### config.mk
export PLATFORM = ihp-sg13g2
export DESIGN_NAME = lsu
export DESIGN_NICKNAME = d
export VERILOG_FILES = /design/src/rtl/lsu_pkg.sv /design/src/rtl/lsu_align.sv /design/src/rtl/lsu.sv
export SDC_FILE = /design/constraint.sdc
export NUM_CORES = 1
export LEC_CHECK = 0
export ABC_AREA = 1
export BUFFER_PORTS_ARGS = -buffer_cell sg13g2_buf_4
export CORE_MARGIN = 20
export CORE_UTILIZATION = 40
export CTS_CLUSTER_DIAMETER = 150
export CTS_CLUSTER_SIZE = 8
export DETAILED_ROUTE_END_ITERATION = 8
export PLACE_DENSITY = 0.66
export RECOVER_POWER = 25
export SETUP_SLACK_MARGIN = 0.02
export SLEW_MARGIN = 10
export SYNTH_ARGS = -nofsm -noshare
export SYNTH_HDL_FRONTEND = slang
export SYNTH_SLANG_ARGS = --single-unit
export TNS_END_PERCENT = 20
### constraint.sdc
create_clock -name i_clk -period 1.23 [get_ports i_clk]
set_input_delay 0.0615 -clock i_clk [delete_from_list [all_inputs] [get_ports i_clk]]
set_output_delay 0.0615 -clock i_clk [all_outputs]
set_load 0.05 [all_outputs]
### src/rtl/lsu_pkg.sv
// ----------------------------------------------------------------------------
// lsu_pkg
// Shared definitions for the load/store unit: FSM state encoding, RV32
// funct3 size/sign codes, the decoded access size, and small decode helpers
// used by both the FSM (lsu) and the lane datapath (lsu_align).
// ----------------------------------------------------------------------------
package lsu_pkg;

    typedef enum logic [2:0] {
        S_IDLE  = 3'd0,
        S_READ  = 3'd1,
        S_RWAIT = 3'd2,
        S_WRITE = 3'd3,
        S_RESP  = 3'd4
    } state_t;

    localparam logic [2:0] F3_B  = 3'b000;
    localparam logic [2:0] F3_H  = 3'b001;
    localparam logic [2:0] F3_W  = 3'b010;
    localparam logic [2:0] F3_BU = 3'b100;
    localparam logic [2:0] F3_HU = 3'b101;

    typedef enum logic [1:0] {
        SZ_B = 2'd0,
        SZ_H = 2'd1,
        SZ_W = 2'd2
    } size_t;

    // Bit 2 only carries signedness, so the size comes from bits [1:0];
    // the reserved codes 011/110/111 therefore fall through to word.
    function automatic size_t decodeSize(input logic [2:0] f3);
        size_t sz;
        case ({1'b0, f3[1:0]})
            F3_B:    sz = SZ_B;
            F3_H:    sz = SZ_H;
            F3_W:    sz = SZ_W;
            default: sz = SZ_W;
        endcase
        return sz;
    endfunction

    function automatic logic isUnsignedLoad(input logic [2:0] f3);
        return (f3 == F3_BU) || (f3 == F3_HU);
    endfunction

    function automatic logic isMisaligned(input size_t sz, input logic [1:0] lane);
        logic mis;
        case (sz)
            SZ_H:    mis = lane[0];
            SZ_W:    mis = (lane != 2'b00);
            default: mis = 1'b0;
        endcase
        return mis;
    endfunction

endpackage

### src/rtl/lsu_align.sv
// ----------------------------------------------------------------------------
// lsu_align
// Purely combinational lane datapath for the load/store unit.
//   i_size      : decoded access size (byte / half / word)
//   i_unsigned  : zero-extend loads instead of sign-extending
//   i_lane      : byte offset within the word (addr[1:0])
//   i_rdata     : word read from memory
//   i_wdata     : store data from the requester (low bits for sub-word)
//   o_load_data : selected lane, extended to 32 bits
//   o_merged    : read word with the addressed lane replaced by store data
// Halfword lanes use only lane[1], so an odd half address is naturally
// force-aligned when misalignment trapping is not built in.
// ----------------------------------------------------------------------------
module lsu_align
    import lsu_pkg::*;
(
    input  size_t       i_size,
    input  logic        i_unsigned,
    input  logic [1:0]  i_lane,
    input  logic [31:0] i_rdata,
    input  logic [31:0] i_wdata,
    output logic [31:0] o_load_data,
    output logic [31:0] o_merged
);

    logic [7:0]  w_byte;
    logic [15:0] w_half;

    always_comb begin
        w_byte = i_rdata[7:0];
        case (i_lane)
            2'd1:    w_byte = i_rdata[15:8];
            2'd2:    w_byte = i_rdata[23:16];
            2'd3:    w_byte = i_rdata[31:24];
            default: w_byte = i_rdata[7:0];
        endcase
        w_half = i_lane[1] ? i_rdata[31:16] : i_rdata[15:0];
    end

    always_comb begin
        o_load_data = i_rdata;
        case (i_size)
            SZ_B:    o_load_data = {{24{~i_unsigned & w_byte[7]}}, w_byte};
            SZ_H:    o_load_data = {{16{~i_unsigned & w_half[15]}}, w_half};
            default: o_load_data = i_rdata;
        endcase
    end

    always_comb begin
        o_merged = i_wdata;
        case (i_size)
            SZ_B: begin
                o_merged = i_rdata;
                case (i_lane)
                    2'd1:    o_merged[15:8]  = i_wdata[7:0];
                    2'd2:    o_merged[23:16] = i_wdata[7:0];
                    2'd3:    o_merged[31:24] = i_wdata[7:0];
                    default: o_merged[7:0]   = i_wdata[7:0];
                endcase
            end
            SZ_H: begin
                o_merged = i_rdata;
                if (i_lane[1]) o_merged[31:16] = i_wdata[15:0];
                else           o_merged[15:0]  = i_wdata[15:0];
            end
            default: o_merged = i_wdata;
        endcase
    end

endmodule

### src/rtl/lsu.sv
// ----------------------------------------------------------------------------
// lsu
// Load/store unit: accepts one RV32 load or store from the memory stage and
// drives a word-wide, 1-cycle-latency data memory with no byte enables.
// Sub-word stores are done as read-modify-write.
//   i_clk, i_rst_n      : clock, asynchronous active-low reset
//   i_req_valid/o_req_ready, i_req_store, i_req_funct3, i_req_addr,
//   i_req_wdata         : request handshake and fields
//   o_resp_valid, o_resp_rdata, o_resp_misaligned : one-cycle completion
//   o_mem_addr, o_mem_rd_en, o_mem_wr_en, o_mem_wdata, i_mem_rdata :
//                         data memory port
// Build option: LSU_MISALIGN_TRAP_EN - when defined, misaligned half/word
// accesses are suppressed and reported; otherwise they are force-aligned.
// ----------------------------------------------------------------------------
module lsu
    import lsu_pkg::*;
(
    input  logic        i_clk,
    input  logic        i_rst_n,
    input  logic        i_req_valid,
    output logic        o_req_ready,
    input  logic        i_req_store,
    input  logic [2:0]  i_req_funct3,
    input  logic [31:0] i_req_addr,
    input  logic [31:0] i_req_wdata,
    output logic        o_resp_valid,
    output logic [31:0] o_resp_rdata,
    output logic        o_resp_misaligned,
    output logic [31:0] o_mem_addr,
    output logic        o_mem_rd_en,
    output logic        o_mem_wr_en,
    output logic [31:0] o_mem_wdata,
    input  logic [31:0] i_mem_rdata
);

    state_t      r_state;
    logic        r_store;
    size_t       r_size;
    logic        r_unsigned;
    logic [1:0]  r_lane;
    logic [31:0] r_wdata;
    logic        r_resp_valid;
    logic [31:0] r_resp_rdata;
    logic        r_resp_misaligned;
    logic [31:0] r_mem_addr;
    logic        r_mem_rd_en;
    logic        r_mem_wr_en;
    logic [31:0] r_mem_wdata;

    size_t       w_req_size;
    logic        w_misaligned;
    logic [31:0] w_load_data;
    logic [31:0] w_merged;

    assign w_req_size = decodeSize(i_req_funct3);

`ifdef LSU_MISALIGN_TRAP_EN
    assign w_misaligned = isMisaligned(w_req_size, i_req_addr[1:0]);
`else
    assign w_misaligned = 1'b0;
`endif

    lsu_align u_align (
        .i_size      (r_size),
        .i_unsigned  (r_unsigned),
        .i_lane      (r_lane),
        .i_rdata     (i_mem_rdata),
        .i_wdata     (r_wdata),
        .o_load_data (w_load_data),
        .o_merged    (w_merged)
    );

    // Strobes and resp_valid default low each cycle so they are only high
    // in the single state that sets them.
    always_ff @(posedge i_clk or negedge i_rst_n) begin
        if (!i_rst_n) begin
            r_state           <= S_IDLE;
            r_store           <= 1'b0;
            r_size            <= SZ_B;
            r_unsigned        <= 1'b0;
            r_lane            <= 2'b00;
            r_wdata           <= 32'h0;
            r_resp_valid      <= 1'b0;
            r_resp_rdata      <= 32'h0;
            r_resp_misaligned <= 1'b0;
            r_mem_addr        <= 32'h0;
            r_mem_rd_en       <= 1'b0;
            r_mem_wr_en       <= 1'b0;
            r_mem_wdata       <= 32'h0;
        end else begin
            r_resp_valid <= 1'b0;
            r_mem_rd_en  <= 1'b0;
            r_mem_wr_en  <= 1'b0;
            case (r_state)
                S_IDLE: begin
                    if (i_req_valid) begin
                        r_store           <= i_req_store;
                        r_size            <= w_req_size;
                        r_unsigned        <= isUnsignedLoad(i_req_funct3);
                        r_lane            <= i_req_addr[1:0];
                        r_wdata           <= i_req_wdata;
                        r_mem_addr        <= {i_req_addr[31:2], 2'b00};
                        r_resp_rdata      <= 32'h0;
                        r_resp_misaligned <= w_misaligned;
                        if (w_misaligned) begin
                            r_resp_valid <= 1'b1;
                            r_state      <= S_RESP;
                        end else if (i_req_store && (w_req_size == SZ_W)) begin
                            r_mem_wdata <= i_req_wdata;
                            r_mem_wr_en <= 1'b1;
                            r_state     <= S_WRITE;
                        end else begin
                            r_mem_rd_en <= 1'b1;
                            r_state     <= S_READ;
                        end
                    end
                end
                S_READ: begin
                    r_state <= S_RWAIT;
                end
                S_RWAIT: begin
                    if (r_store) begin
                        r_mem_wdata <= w_merged;
                        r_mem_wr_en <= 1'b1;
                        r_state     <= S_WRITE;
                    end else begin
                        r_resp_rdata <= w_load_data;
                        r_resp_valid <= 1'b1;
                        r_state      <= S_RESP;
                    end
                end
                S_WRITE: begin
                    r_resp_valid <= 1'b1;
                    r_state      <= S_RESP;
                end
                S_RESP: begin
                    r_resp_misaligned <= 1'b0;
                    r_state           <= S_IDLE;
                end
                default: begin
                    r_state <= S_IDLE;
                end
            endcase
        end
    end

    assign o_req_ready       = (r_state == S_IDLE);
    assign o_resp_valid      = r_resp_valid;
    assign o_resp_rdata      = r_resp_rdata;
    assign o_resp_misaligned = r_resp_misaligned;
    assign o_mem_addr        = r_mem_addr;
    assign o_mem_rd_en       = r_mem_rd_en;
    assign o_mem_wr_en       = r_mem_wr_en;
    assign o_mem_wdata       = r_mem_wdata;

endmodule

# Word level (Yosys, flattened, before mapping)
# Index checks and enable logic that the tools add are counted.
# word_totals
ff_bits	139
in_bits	103
output_inout_bits	101
wordCells	77
# op_classes
eq_ne	16
n_mux	33
bitwise	3
reduce_logical	12
# op_table
op	n
32-bit case mux with 2 select lines	4
32-bit two-way mux	5
16-bit two-way mux	3
8-bit two-way mux	4
8-bit case mux with 3 select lines	1
3-bit case mux with 4 select lines	1
3-bit equality test, second input constant	3
1-bit two-way mux	8
2-bit by 1-bit equality test with 1-bit output, second input constant	3
2-bit equality test, second input constant	3
3-bit by 2-bit equality test with 1-bit output, second input constant	2
3-bit two-way mux	2
2-bit inequality test, second input constant	3
1-bit case mux with 2 select lines	3
2-bit logical NOT	2
2-bit case mux with 2 select lines	1
2-bit AND reduction	2
4-bit AND reduction	1
2-bit nonzero test	2
3-bit by 1-bit equality test with 1-bit output, second input constant	1
3-bit logical NOT	1
3-bit AND reduction	1
3-bit OR reduction	1
1-bit AND	2
other kinds (5)	5

# Longest topological paths before layout
# Gate-level depths: netlist of the first run.
# depth
ltp_word	7
depth_mapped	11
mapped_depth_nobuf	9

# By module
# Synthesis of the first run repeated with hierarchy kept, for this count alone.
# hier_totals
cells_unflattened	805
area_unflattened_um2	12766.7
# modules_own_cells
module	instances	cells_per_inst	area_per_inst_um2	seq_area_each_um2
lsu	1	562	10710.4	6760.5
lsu_align	1	243	2056.4	0.0

# Worst setup path before layout of the first run
# No wires, ideal clock.
# synth_timing
path_type	register -> register
startpoint	register r_state[2]
endpoint	register r_mem_addr[26], in the netlist o_mem_addr[26]
setup_time_ns	0.121
arrival_ns	1.188
required_ns	1.109
slack_ns	-0.079
path_stages_with_launch	7
n_path_buf	3
period_less_slack_ns	1.309
path_cell_list	dfrbpq_1 -> nor3_2 -> nand2_1 -> buf_1 -> buf_2 -> buf_1 -> mux2_1
# synth_between
elab_chain_len	2
# synth_rtl
item	line	rtl
start: declaration	lsu.sv:36	state_t r_state;
start signal: assignment	lsu.sv:77	r_state <= S_IDLE;
start signal: assignment	lsu.sv:107	r_state <= S_RESP;
start signal: assignment	lsu.sv:111	r_state <= S_WRITE;
3-bit logical NOT	n/a	
net o_req_ready	lsu.sv:21	output logic o_req_ready,
2-bit AND reduction (no source line)	n/a	
end signal: assignment	lsu.sv:102	r_mem_addr <= {i_req_addr[31:2], 2'b00};
end: declaration	lsu.sv:45	logic [31:0] r_mem_addr;
# The timed path passes the listed nets, and every way through them passes these cells.
# A chain may end at the register's enable or synchronous reset.

# Final worst setup path of the first run
# layout_timing
startpoint	register r_state[1]
endpoint	register r_mem_wdata[18], in the netlist o_mem_wdata[18]
# layout_between
elab_chain_len	3
elab_cells_between_ends	8
classes_between	eq/ne (4); mux (1); reduce/logical (3)
# layout_rtl
item	line	rtl
3-bit by 2-bit equality test with 1-bit output / 3-bit logical NOT (equally long branches)	lsu.sv:94	case (r_state)
2-bit inequality test (no source line), or another cell as far along	n/a	
4-bit AND reduction (no source line)	n/a	
end signal: assignment	lsu.sv:109	r_mem_wdata <= i_req_wdata;
end signal: assignment	lsu.sv:123	r_mem_wdata <= w_merged;
end: declaration	lsu.sv:48	logic [31:0] r_mem_wdata;
# Parallel ways exist; a longest one is shown, timed or not.

==> reports/qor.yml, run 1 <==
cts_root_buffer: "buf_8"
antenna_found_initial: 0
tapCellCount: 0
crit_fanout: 8
synth-xor-area-share: 0
grt_overflow_total: 0
vias_per_cell: 5.60
ant_nets: 0
outcome: "finished with violations"
use_metal2: 0.236
die_y_um: 217
power.density_mw_per_mm2: 1340
drive_gt1_frac: 0.259
fillers: 1561
layout.nets: 1332
maxCapViolations: 0
rsz0062_at_grt: "yes"
clock_skew_ns: 0.0126
synth-simple-area-share: 0.192
initial_utilization: 0.407
firstDrtPassIters: 5
clockBufferDepth: 3
slowest_delay_ns: 0.21
worst_slew_pin_slew_ns: 0.283
critPathArrivalTime_ns: 1.45
postSynthCellCount: 813
grtUsageTotal: 0.0991
yosysWarnings: 1
route.metal4.wl_mm: 1.21
final_area_mm2: 0.0191
synthMuxAreaShare: 0.0551
core_mm2: 0.0307
worstPathRequired_ns: 1.49
cp-end-kind: "flop"
p_leak_uw: 0.902
die_area_mm2: 0.0470
grt_max_degree: 17
hold_viol: 0
synth_seq_area_share: 0.541
power_uw: 25500
drc: 0
cts_tree: "done"
synth_cell_types: 24
fin_cells: 1237
cts_max_level: 5
startpoint_type: "flop"
hp-class: "in -> reg"
critical_path_class: "reg -> reg"
synth.avg_cell_area_um2: 15.4
drv_fanout: 1
min_period_ns: 1.19
path_clk_slew_ns: 0.03
max_freq_mhz: 840
first_iter_violations: 354
die_w_um: 217
drt-metal2-wl_mm: 18.0
num_vias: 6925
dp_hpwl_mm: 27.3
final_util: 0.622
cpMaxStageDelayCell: "dfrbpq_1"
port_buffers: 200
synth_area_mm2: 0.0125
relSlewSlack: 0.887
period_share: 0.967
synth_area_leaders: "dfrbpq_1 (54%), nand2_1 (14%), o21ai_1 (6.7%), mux2_1 (5.5%), a21oi_1 (4.6%)"
cp_cell_sequence: "inv_2, nor3_2, buf_2, inv_4, buf_2, buf_2, buf_2, a21oi_1, o21ai_1, nand2_1"
ir_drop_uv: 48100
drt_wl_total_mm: 35.5
rows: 46
place_area_mm2: 0.0161
synth_compound_area_frac: 0.135
wl_metal3_mm: 16.3
finalSetupViolCount: 0
ios: 204
clk_latency_ns: 0.38
finalMaxSlewViolations: 0
failed_checks: "max-fanout violations"
grt.busiest_layer: "Metal2"
synth_area_leader_cell: "dfrbpq_1"
ys_seq_elements: 138
gp_congestion: 0.579
cts_inserted_buffers: 49
worst_path_most_repeated_cell: "buf_2"
grt_pass1_wl_mm: 52.7
synth_comb_area_leader: "simple AND/OR/NAND/NOR gates"
post-place-cells: 1084
groute.layer.metal4.usage: 0.00514
synth_top_area_frac: 0.541
drt-wirelength-per-cell_um: 28.7
global_route.usage.metal3: 0.164
area_growth_pct: 52.8
clock-sinks: 138
antennaDiodeCount: 0
grt_pass1_vias: 7361
[layer usage]
metal | share of wire | vias up
Metal3 | 0.46 | 149
Metal4 | 0.034 | 0
Metal5 | 0 | -
Metal1 | - | 3592
Metal2 | 0.51 | 3184
[area by class of cell]
class	instances	area, um^2	share of cell area
clock buffer	49	1500	0.0787
clock inverter	10	54.4	0.00285
inverter	96	546	0.0286
multi-input combinational	528	4830	0.253
sequential	138	6760	0.354
tie	3	21.8	0.00114
timing repair buffer	413	5390	0.282
[worst max-delay path, delay by kind of cell (launching register included)]
kind                   cells  cell delay, ns
DFF                        1            0.21
buffers and inverters      6            0.55
and+or+nand+nor            2            0.16
AOI/OAI and AO/OA          2            0.14
[cells in the final DEF (no fill, tap or decap), drive strengths merged]
| cell | n |
|---|---|
| buf | 375 |
| nand2 | 241 |
| dfrbpq | 138 |
| inv | 106 |
| o21ai | 92 |
| dlygate4sd3 | 87 |
| a21oi | 64 |
| nand3 | 43 |
| mux2 | 38 |
| a22oi | 25 |
| nor2 | 10 |
| nor3 | 5 |
| nand2b | 4 |
| nor2b | 3 |
| tielo | 3 |
| nand4 | 2 |
| or3 | 1 |
[what timing repair did]
action                     CTS  global route
hold buffers                86             1
setup endpoints to repair    1            93
resized for setup            1            37
setup buffers                0             7
pin swaps                    0             4
hold endpoints to repair   118             1
[cell families (layout without fill, tap and decap cells)]
family,count (synthesis),in the layout
other cells,1,3
flops,138,138
buf+inv,146,568
simple gates,309,309
compound gates,181,181
mux,38,38
[registers in the layout (all words and copies together) (netlist names)]
register and flops:
o_mem_wdata 32, r_size 2, o_mem_wr_en 1, r_store 1, r_state 3, r_wdata 32
o_mem_addr 30, o_mem_rd_en 1, o_resp_rdata 32, o_resp_valid 1, r_lane 2, r_unsigned 1
[power by group]
group          internal [uW]  switching, uW
logic                   3840           6090
clock network           3880           1640
registers               9120            973
[metrics by stage]
stage / TNS, ns / setup slack [ns] / hold WS [ns]
floorplan: -0.168 / -0.0100 / 0.158
global placement: 0 / 0.0511 / 0.233
detailed placement: 0 / 0.0229 / 0.233
CTS: 0 / 0.0296 / 0.00131
global route: 0 / 0.00204 / 0.00111
finish: 0 / 0.0402 / 0.0175
[cells in the mapped netlist (all sizes together)]
cell type and n:
nand2 241, dfrbpq 138, inv 96, o21ai 92
a21oi 64, buf 50, nand3 43, mux2 38
a22oi 25, nor2 10, nor3 5, nand2b 4
nor2b 3, nand4 2, or3 1, tielo 1
[worst paths after layout]
path                              endpoint            from  slack (ns)  cells past startpoint
min in group asynchronous  o_mem_wdata[13]         i_rst_n        0.46                      2
max in group asynchronous   o_mem_addr[27]         i_rst_n        0.22                      4
hold / removal              o_mem_wdata[9]  i_mem_rdata[9]        0.02                      5
hold reg to reg                r_wdata[23]     r_wdata[23]        0.29                      2
setup / recovery           o_mem_wdata[18]      r_state[1]        0.04                     10
setup reg to reg           o_mem_wdata[18]      r_state[1]        0.04                     10
Power figures use the tool's default switching activity.
==> inputs of run 2 (changes only) <==
CORE_UTILIZATION = 30   (was 40)
PLACE_DENSITY = 0.52   (was 0.66)
==> run 2 against run 1 <==
Net effect: the run ends with design-rule violations, max-fanout violations unresolved; via count fell by 1.3%; critical endpoint is now o_mem_addr[10]; cell area is 1.3% higher; utilization is 15 points lower; clock skew decreased by 0.0020 ns; combinational power about the same; clock-buffer cell count is the same; sequential share of layout area fell by 0.42 points.
==> reports/qor.yml, run 2 (synthesis gave the netlist of run 1 again) <==
period_share: 0.934  # -0.0337
num_vias: 6836  # -1.3%
min_period_ns: 1.15  # -0.0415 ns
worstPathRequired_ns: 1.49  # about the same
clock_skew_ns: 0.0106  # -0.00199 ns
cts_inserted_buffers: 49  # unchanged
core_mm2: 0.0409  # +33%
max_freq_mhz: 871  # +3.6%
vias_per_cell: 5.50  # -1.7%
drc: 1  # +1
clk_latency_ns: 0.38  # about the same
slowest_delay_ns: 0.19  # -0.02 ns
r2r_slack_ns: 0.08  # +0.04 ns
p_leak_uw: 1.50  # +67%
failed_checks: "design-rule violations, max-fanout violations"
maxCapViolations: 0  # unchanged
cts_root_buffer: "buf_8"
rsz0062_at_grt: "yes"
cp.buffers_inverters: 3  # -3
startpoint_type: "flop"
timing.rr.start: "r_state[1]"
grt_overflow_total: 0  # unchanged
drv_fanout: 1  # unchanged
critical_path_class: "reg -> reg"
rows: 53  # +15%
ant_nets: 0  # unchanged
die_w_um: 244  # +13%
power_uw: 25800  # +1.1%
drive_gt1_frac: 0.267  # +0.00782
worst_slew_pin_slew_ns: 0.242  # -0.0416 ns
regToRegEndpoint: "o_mem_addr[10]"
finalSetupViolCount: 0  # unchanged
hold_end: "o_resp_rdata[4]"
finalMaxSlewViolations: 0  # unchanged
clockBufferDepth: 3  # unchanged
antenna_found_initial: 0  # unchanged
cp_num_cells: 6  # -4
dp_hpwl_mm: 28.9  # +6.0%
relSlewSlack: 0.904  # +0.0166
hp-class: "in -> reg"
firstDrtPassIters: 7  # +2
rr_worst_depth: 6  # -4
area_growth_pct: 54.9
layout_common_cells: "nand2_1 (233), buf_4 (208), dfrbpq_1 (132), inv_1 (99), o21ai_1 (92)"
cts_tree: "done"
fillers: 2445  # +57%
port_buffers: 200  # unchanged
path_clk_slew_ns: 0.03  # about the same
power.density_mw_per_mm2: 1330  # -0.19%
cpMaxStageDelayCell: "dfrbpq_2"
drt-wirelength-per-cell_um: 29.5  # +2.7%
post-place-cells: 1077  # -0.65%
grt_max_degree: 17  # unchanged
grt_pass1_vias: 7386  # +0.34%
critPathArrivalTime_ns: 1.41  # -0.04 ns
initial_utilization: 0.306  # -0.101
cp-end-kind: "flop"
gp_congestion: 0.551  # -4.9%
layout_commonest_cell: "nand2_1"
first_iter_violations: 312  # -12%
antennaDiodeCount: 0  # unchanged
hold_path.startpoint: "i_mem_rdata[4]"
grtUsageTotal: 0.0813  # -0.0178
tapCellCount: 0  # unchanged
layout.nets: 1337  # +0.38%
die_y_um: 244  # +13%
crit_fanout: 8  # unchanged
clock-sinks: 138  # unchanged
critPathLaunch: "r_state[1]"
fin_cells: 1242  # +0.40%
min_delay_path_depth: 5  # unchanged
crit_family: "buffers and inverters"
cts_max_level: 5  # unchanged
cp_cell_sequence: "nor3_2, nand2_2, buf_2, buf_4, buf_1, mux2_1"
outcome: "finished with violations"
ir_drop_uv: 19000  # -61%
ios: 204  # unchanged
hold_viol: 0  # unchanged
grt_pass1_wl_mm: 53.5  # +1.5%
die_area_mm2: 0.0596  # +27%
drt_wl_total_mm: 36.6  # +3.1%
## run 2: cell type report
cell class,count,area (um^2),share of cell area
sequential,138,6770,0.350
timing repair buffer,418,5620,0.290
multi-input combinational,528,4850,0.250
clock buffer,49,1500,0.0777
inverter,96,546,0.0282
clock inverter,10,54.4,0.00281
tie,3,21.8,0.00112
## run 2: per-layer routing
metal,wire length [um],track usage,part of all wire,vias to the layer above
Metal3,18400,0.148,0.50,111
Metal5,0,0,0,-
Metal1,-,-,-,3611
Metal4,860,0,0.023,0
Metal2,17300,0.180,0.47,3114
## run 2: worst max-delay path by stage
stage,endpoint,slack (ns)
final,o_mem_addr[10],0.08
after global routing,o_mem_wdata[31],0.002
after CTS,o_mem_wdata[23],0.02
after detailed placement,o_resp_rdata[2],-0.01
after global placement,o_resp_rdata[2],0.01
after floorplan,o_mem_wdata[4],-0.01
## run 2: report_power, final
group          internal, uW  switching, uW
registers              9130            936
logic                  4150           6070
clock network          3880           1660
## run 2: worst reg2reg max path: cells and delay by family, from the launching register on
kind | cells | stage delay, ns
buffers and inverters | 3 | 0.42
multiplexers | 1 | 0.19
AND/OR/NAND/NOR | 2 | 0.23
flip-flops | 1 | 0.19
## run 2: timing repair
action | CTS | global route
resized for setup | 0 | 39
pin swaps | 0 | 14
setup endpoints to repair | 8 | 86
hold buffers | 90 | 0
setup buffers | 3 | 13
hold endpoints to repair | 120 | 0
## run 2: per-stage QoR
stage / hold WS, ns / utilization / worst slack [ns] / cell area, um^2 / TNS (ns)
final: 0.00225 / 0.474 / 0.0817 / 19400 / 0
after global routing: 0.0252 / 0.474 / 0.00166 / 19400 / 0
after CTS: 0.00331 / 0.468 / 0.0179 / 19100 / 0
after detailed placement: 0.236 / 0.392 / -0.0109 / 16000 / -0.0109
after global placement: 0.235 / 0.392 / 0.0135 / 16000 / 0
after floorplan: 0.158 / - / -0.0100 / 12600 / -0.168
==> inputs of run 3 (changes only) <==
PLACE_DENSITY = 0.54   (was 0.52)
clock period = 1.05 ns   (was 1.23 ns; I/O delays follow)
==> run 3 against run 2 <==
Net effect: the flow finishes with violations (max-fanout violations, negative setup slack); global-route usage grew 0.15 points; critical path depth grew 3; combinational power grew 37%; hold slack gained 0.016 ns; clock power grew 18%; maximum frequency grew 1.5%; utilization grew 3.4 points; total power grew 25%; sequential cell count is the same; sequential power grew 17%; die area is the same.
==> reports/qor.yml, run 3 (synthesis gave the netlist of run 1 again) <==
outcome: "finished with violations"
failed_checks: "max-fanout violations, negative setup slack"
startpoint_type: "flop"
multi_input_area_mm2: 0.00505  # +4.3%
p_clk_frac: 0.202  # -0.013
power_frac_comb: 0.433  # +0.037
worst_path_most_repeated_cell: "buf_8"
port_buffers: 200  # unchanged
min_delay_path_depth: 5  # unchanged
post-place-cells: 1126  # +4.5%
pre_cts_ws_ns: -0.116  # -0.105 ns
cts_tree: "done"
fin_cells: 1308  # +5.3%
drc: 0  # -1
vias_per_cell: 5.39  # -2.0%
max_freq_mhz: 884  # +1.5%
power.density_mw_per_mm2: 1560  # +17%
gp_congestion: 0.558  # +1.4%
regArea_mm2: 0.00677  # about the same
clock_skew_ns: 0.0174  # +0.00682 ns
layout.nets: 1403  # +4.9%
grt_overflow_total: 0  # unchanged
finalMaxSlewViolations: 0  # unchanged
cpMaxStageDelayCell: "dfrbpq_2"
initial_utilization: 0.306  # unchanged
dp_hpwl_mm: 29.4  # +1.9%
rows: 53  # unchanged
crit_fanout: 8  # unchanged
cp-end-kind: "flop"
maxCapViolations: 0  # unchanged
core_mm2: 0.0409  # unchanged
grtUsageTotal: 0.0828  # +0.00152
clk_latency_ns: 0.38  # about the same
worstPathRequired_ns: 1.29  # -0.20 ns
clockBufferDepth: 3  # unchanged
area_growth_pct: 65.9
cp_cell_sequence: "inv_2, nor3_2, inv_4, buf_8, nor2_2, buf_8, buf_2, nand2_2, o21ai_1"
pwr-share-seq: 0.366  # -0.024
drv_fanout: 1  # unchanged
p_leak_uw: 1.46  # -2.7%
rr_worst_depth: 9  # +3
die_y_um: 244  # unchanged
critical_path_class: "reg -> reg"
path_clk_slew_ns: 0.02  # about the same
firstDrtPassIters: 4  # -3
grt_pass1_wl_mm: 54.9  # +2.6%
ios: 204  # unchanged
first_iter_violations: 273  # -13%
grt_max_degree: 17  # unchanged
rsz0062_at_grt: "yes"
layout_common_cells: "buf_4 (224), nand2_1 (208), dfrbpq_1 (133), inv_1 (97), dlygate4sd3_1 (95)"
finalSetupViolCount: 76  # +76
min_period_ns: 1.13  # -0.0168 ns
fillers: 2283  # -6.6%
clock-sinks: 138  # unchanged
worst_slack_ns: -0.0815  # -0.163 ns
num_vias: 7054  # +3.2%
cts_inserted_buffers: 49  # unchanged
final_util: 0.508  # +0.0337
intPower_uw: 21500  # +25%
slowest_delay_ns: 0.20  # about the same
drive_gt1_frac: 0.329  # +0.0622
grt_pass1_vias: 7660  # +3.7%
ir_drop_uv: 48600  # +160%
fin_setup_tns_ns: -3.17  # -3.17 ns
tapCellCount: 0  # unchanged
die_w_um: 244  # unchanged
critPathArrivalTime_ns: 1.37  # -0.04 ns
antenna_found_initial: 0  # unchanged
r2r_slack_ns: -0.08  # -0.16 ns
antennaDiodeCount: 0  # unchanged
switchingPower_uw: 10900  # +25%
die_area_mm2: 0.0596  # unchanged
switching_share: 0.336  # about the same
power_uw: 32300  # +25%
layout_commonest_cell: "buf_4"
hold_viol: 0  # unchanged
drt-wirelength-per-cell_um: 28.7  # -2.5%
cts_max_level: 5  # unchanged
relSlewSlack: 0.910  # +0.00658
worst_slew_pin_slew_ns: 0.225  # -0.0165 ns
period_share: 1.08  # +0.144
drt_wl_total_mm: 37.6  # +2.7%
hp-class: "in -> reg"
cts_root_buffer: "buf_8"
ant_nets: 0  # unchanged
-- run 3: repair_timing --
action | 4_1_cts | 5_1_grt
hold buffers | 95 | 0
endpoints found under the setup margin | 124 | 124
pin swaps | 19 | 27
endpoints found under the hold margin | 129 | 0
gates resized for setup | 78 | 74
cloned | 0 | 0
setup buffers | 15 | 13
-- run 3: through the flow --
step           area [um^2]  hold WS, ns
2_1_floorplan        12600        0.149
3_3_place_gp         16600        0.228
3_5_place_dp         16600        0.231
4_1_cts              20300     0.000122
5_1_grt              20700      0.00173
6_report             20700       0.0183
-- run 3: worst paths after layout --
path	endpoint	start
worst max-delay path	o_resp_rdata[7]	r_state[1]
worst min-delay path	o_resp_rdata[12]	i_mem_rdata[12]
worst max register to register	o_resp_rdata[7]	r_state[1]
worst min register to register	r_wdata[17]	r_wdata[17]
max in group asynchronous	r_wdata[28]	i_rst_n
min in group asynchronous	o_mem_wdata[5]	i_rst_n
-- run 3: cell type report --
type                    count  area share
flip-flops and latches    138       0.326
repair buffers            484       0.326
multi-input cells         528       0.244
clock buffers              49      0.0725
inverters                  96      0.0276
clock inverters            10     0.00262
tie cells                   3     0.00105
-- run 3: power by group through the flow --
stage               Sequential [uW]  Clock (uW)  Combinational (uW)
finish                        11800        6520               14000
global route                  12100        6890               15000
CTS                           11800        6600               13200
detailed placement            11800           0               12100
global placement              11900           0               12000
floorplan                     14300           0                4370
-- run 3: critical path: cells and delay by family, from the launching register on --
family / cells / cell delay (ns)
and+or+nand+nor: 3 / 0.32
AOI/OAI and AO/OA: 1 / 0.04
DFF: 1 / 0.20
buffers and inverters: 5 / 0.45
-- run 3: per-layer routing --
| metal | vias up | routed length [um] | track usage |
|---|---|---|---|
| Metal3 | 103 | 18700 | 0.149 |
| Metal1 | 3739 | - | - |
| Metal5 | - | 0 | 0 |
| Metal2 | 3212 | 18100 | 0.185 |
| Metal4 | 0 | 812 | 0 |
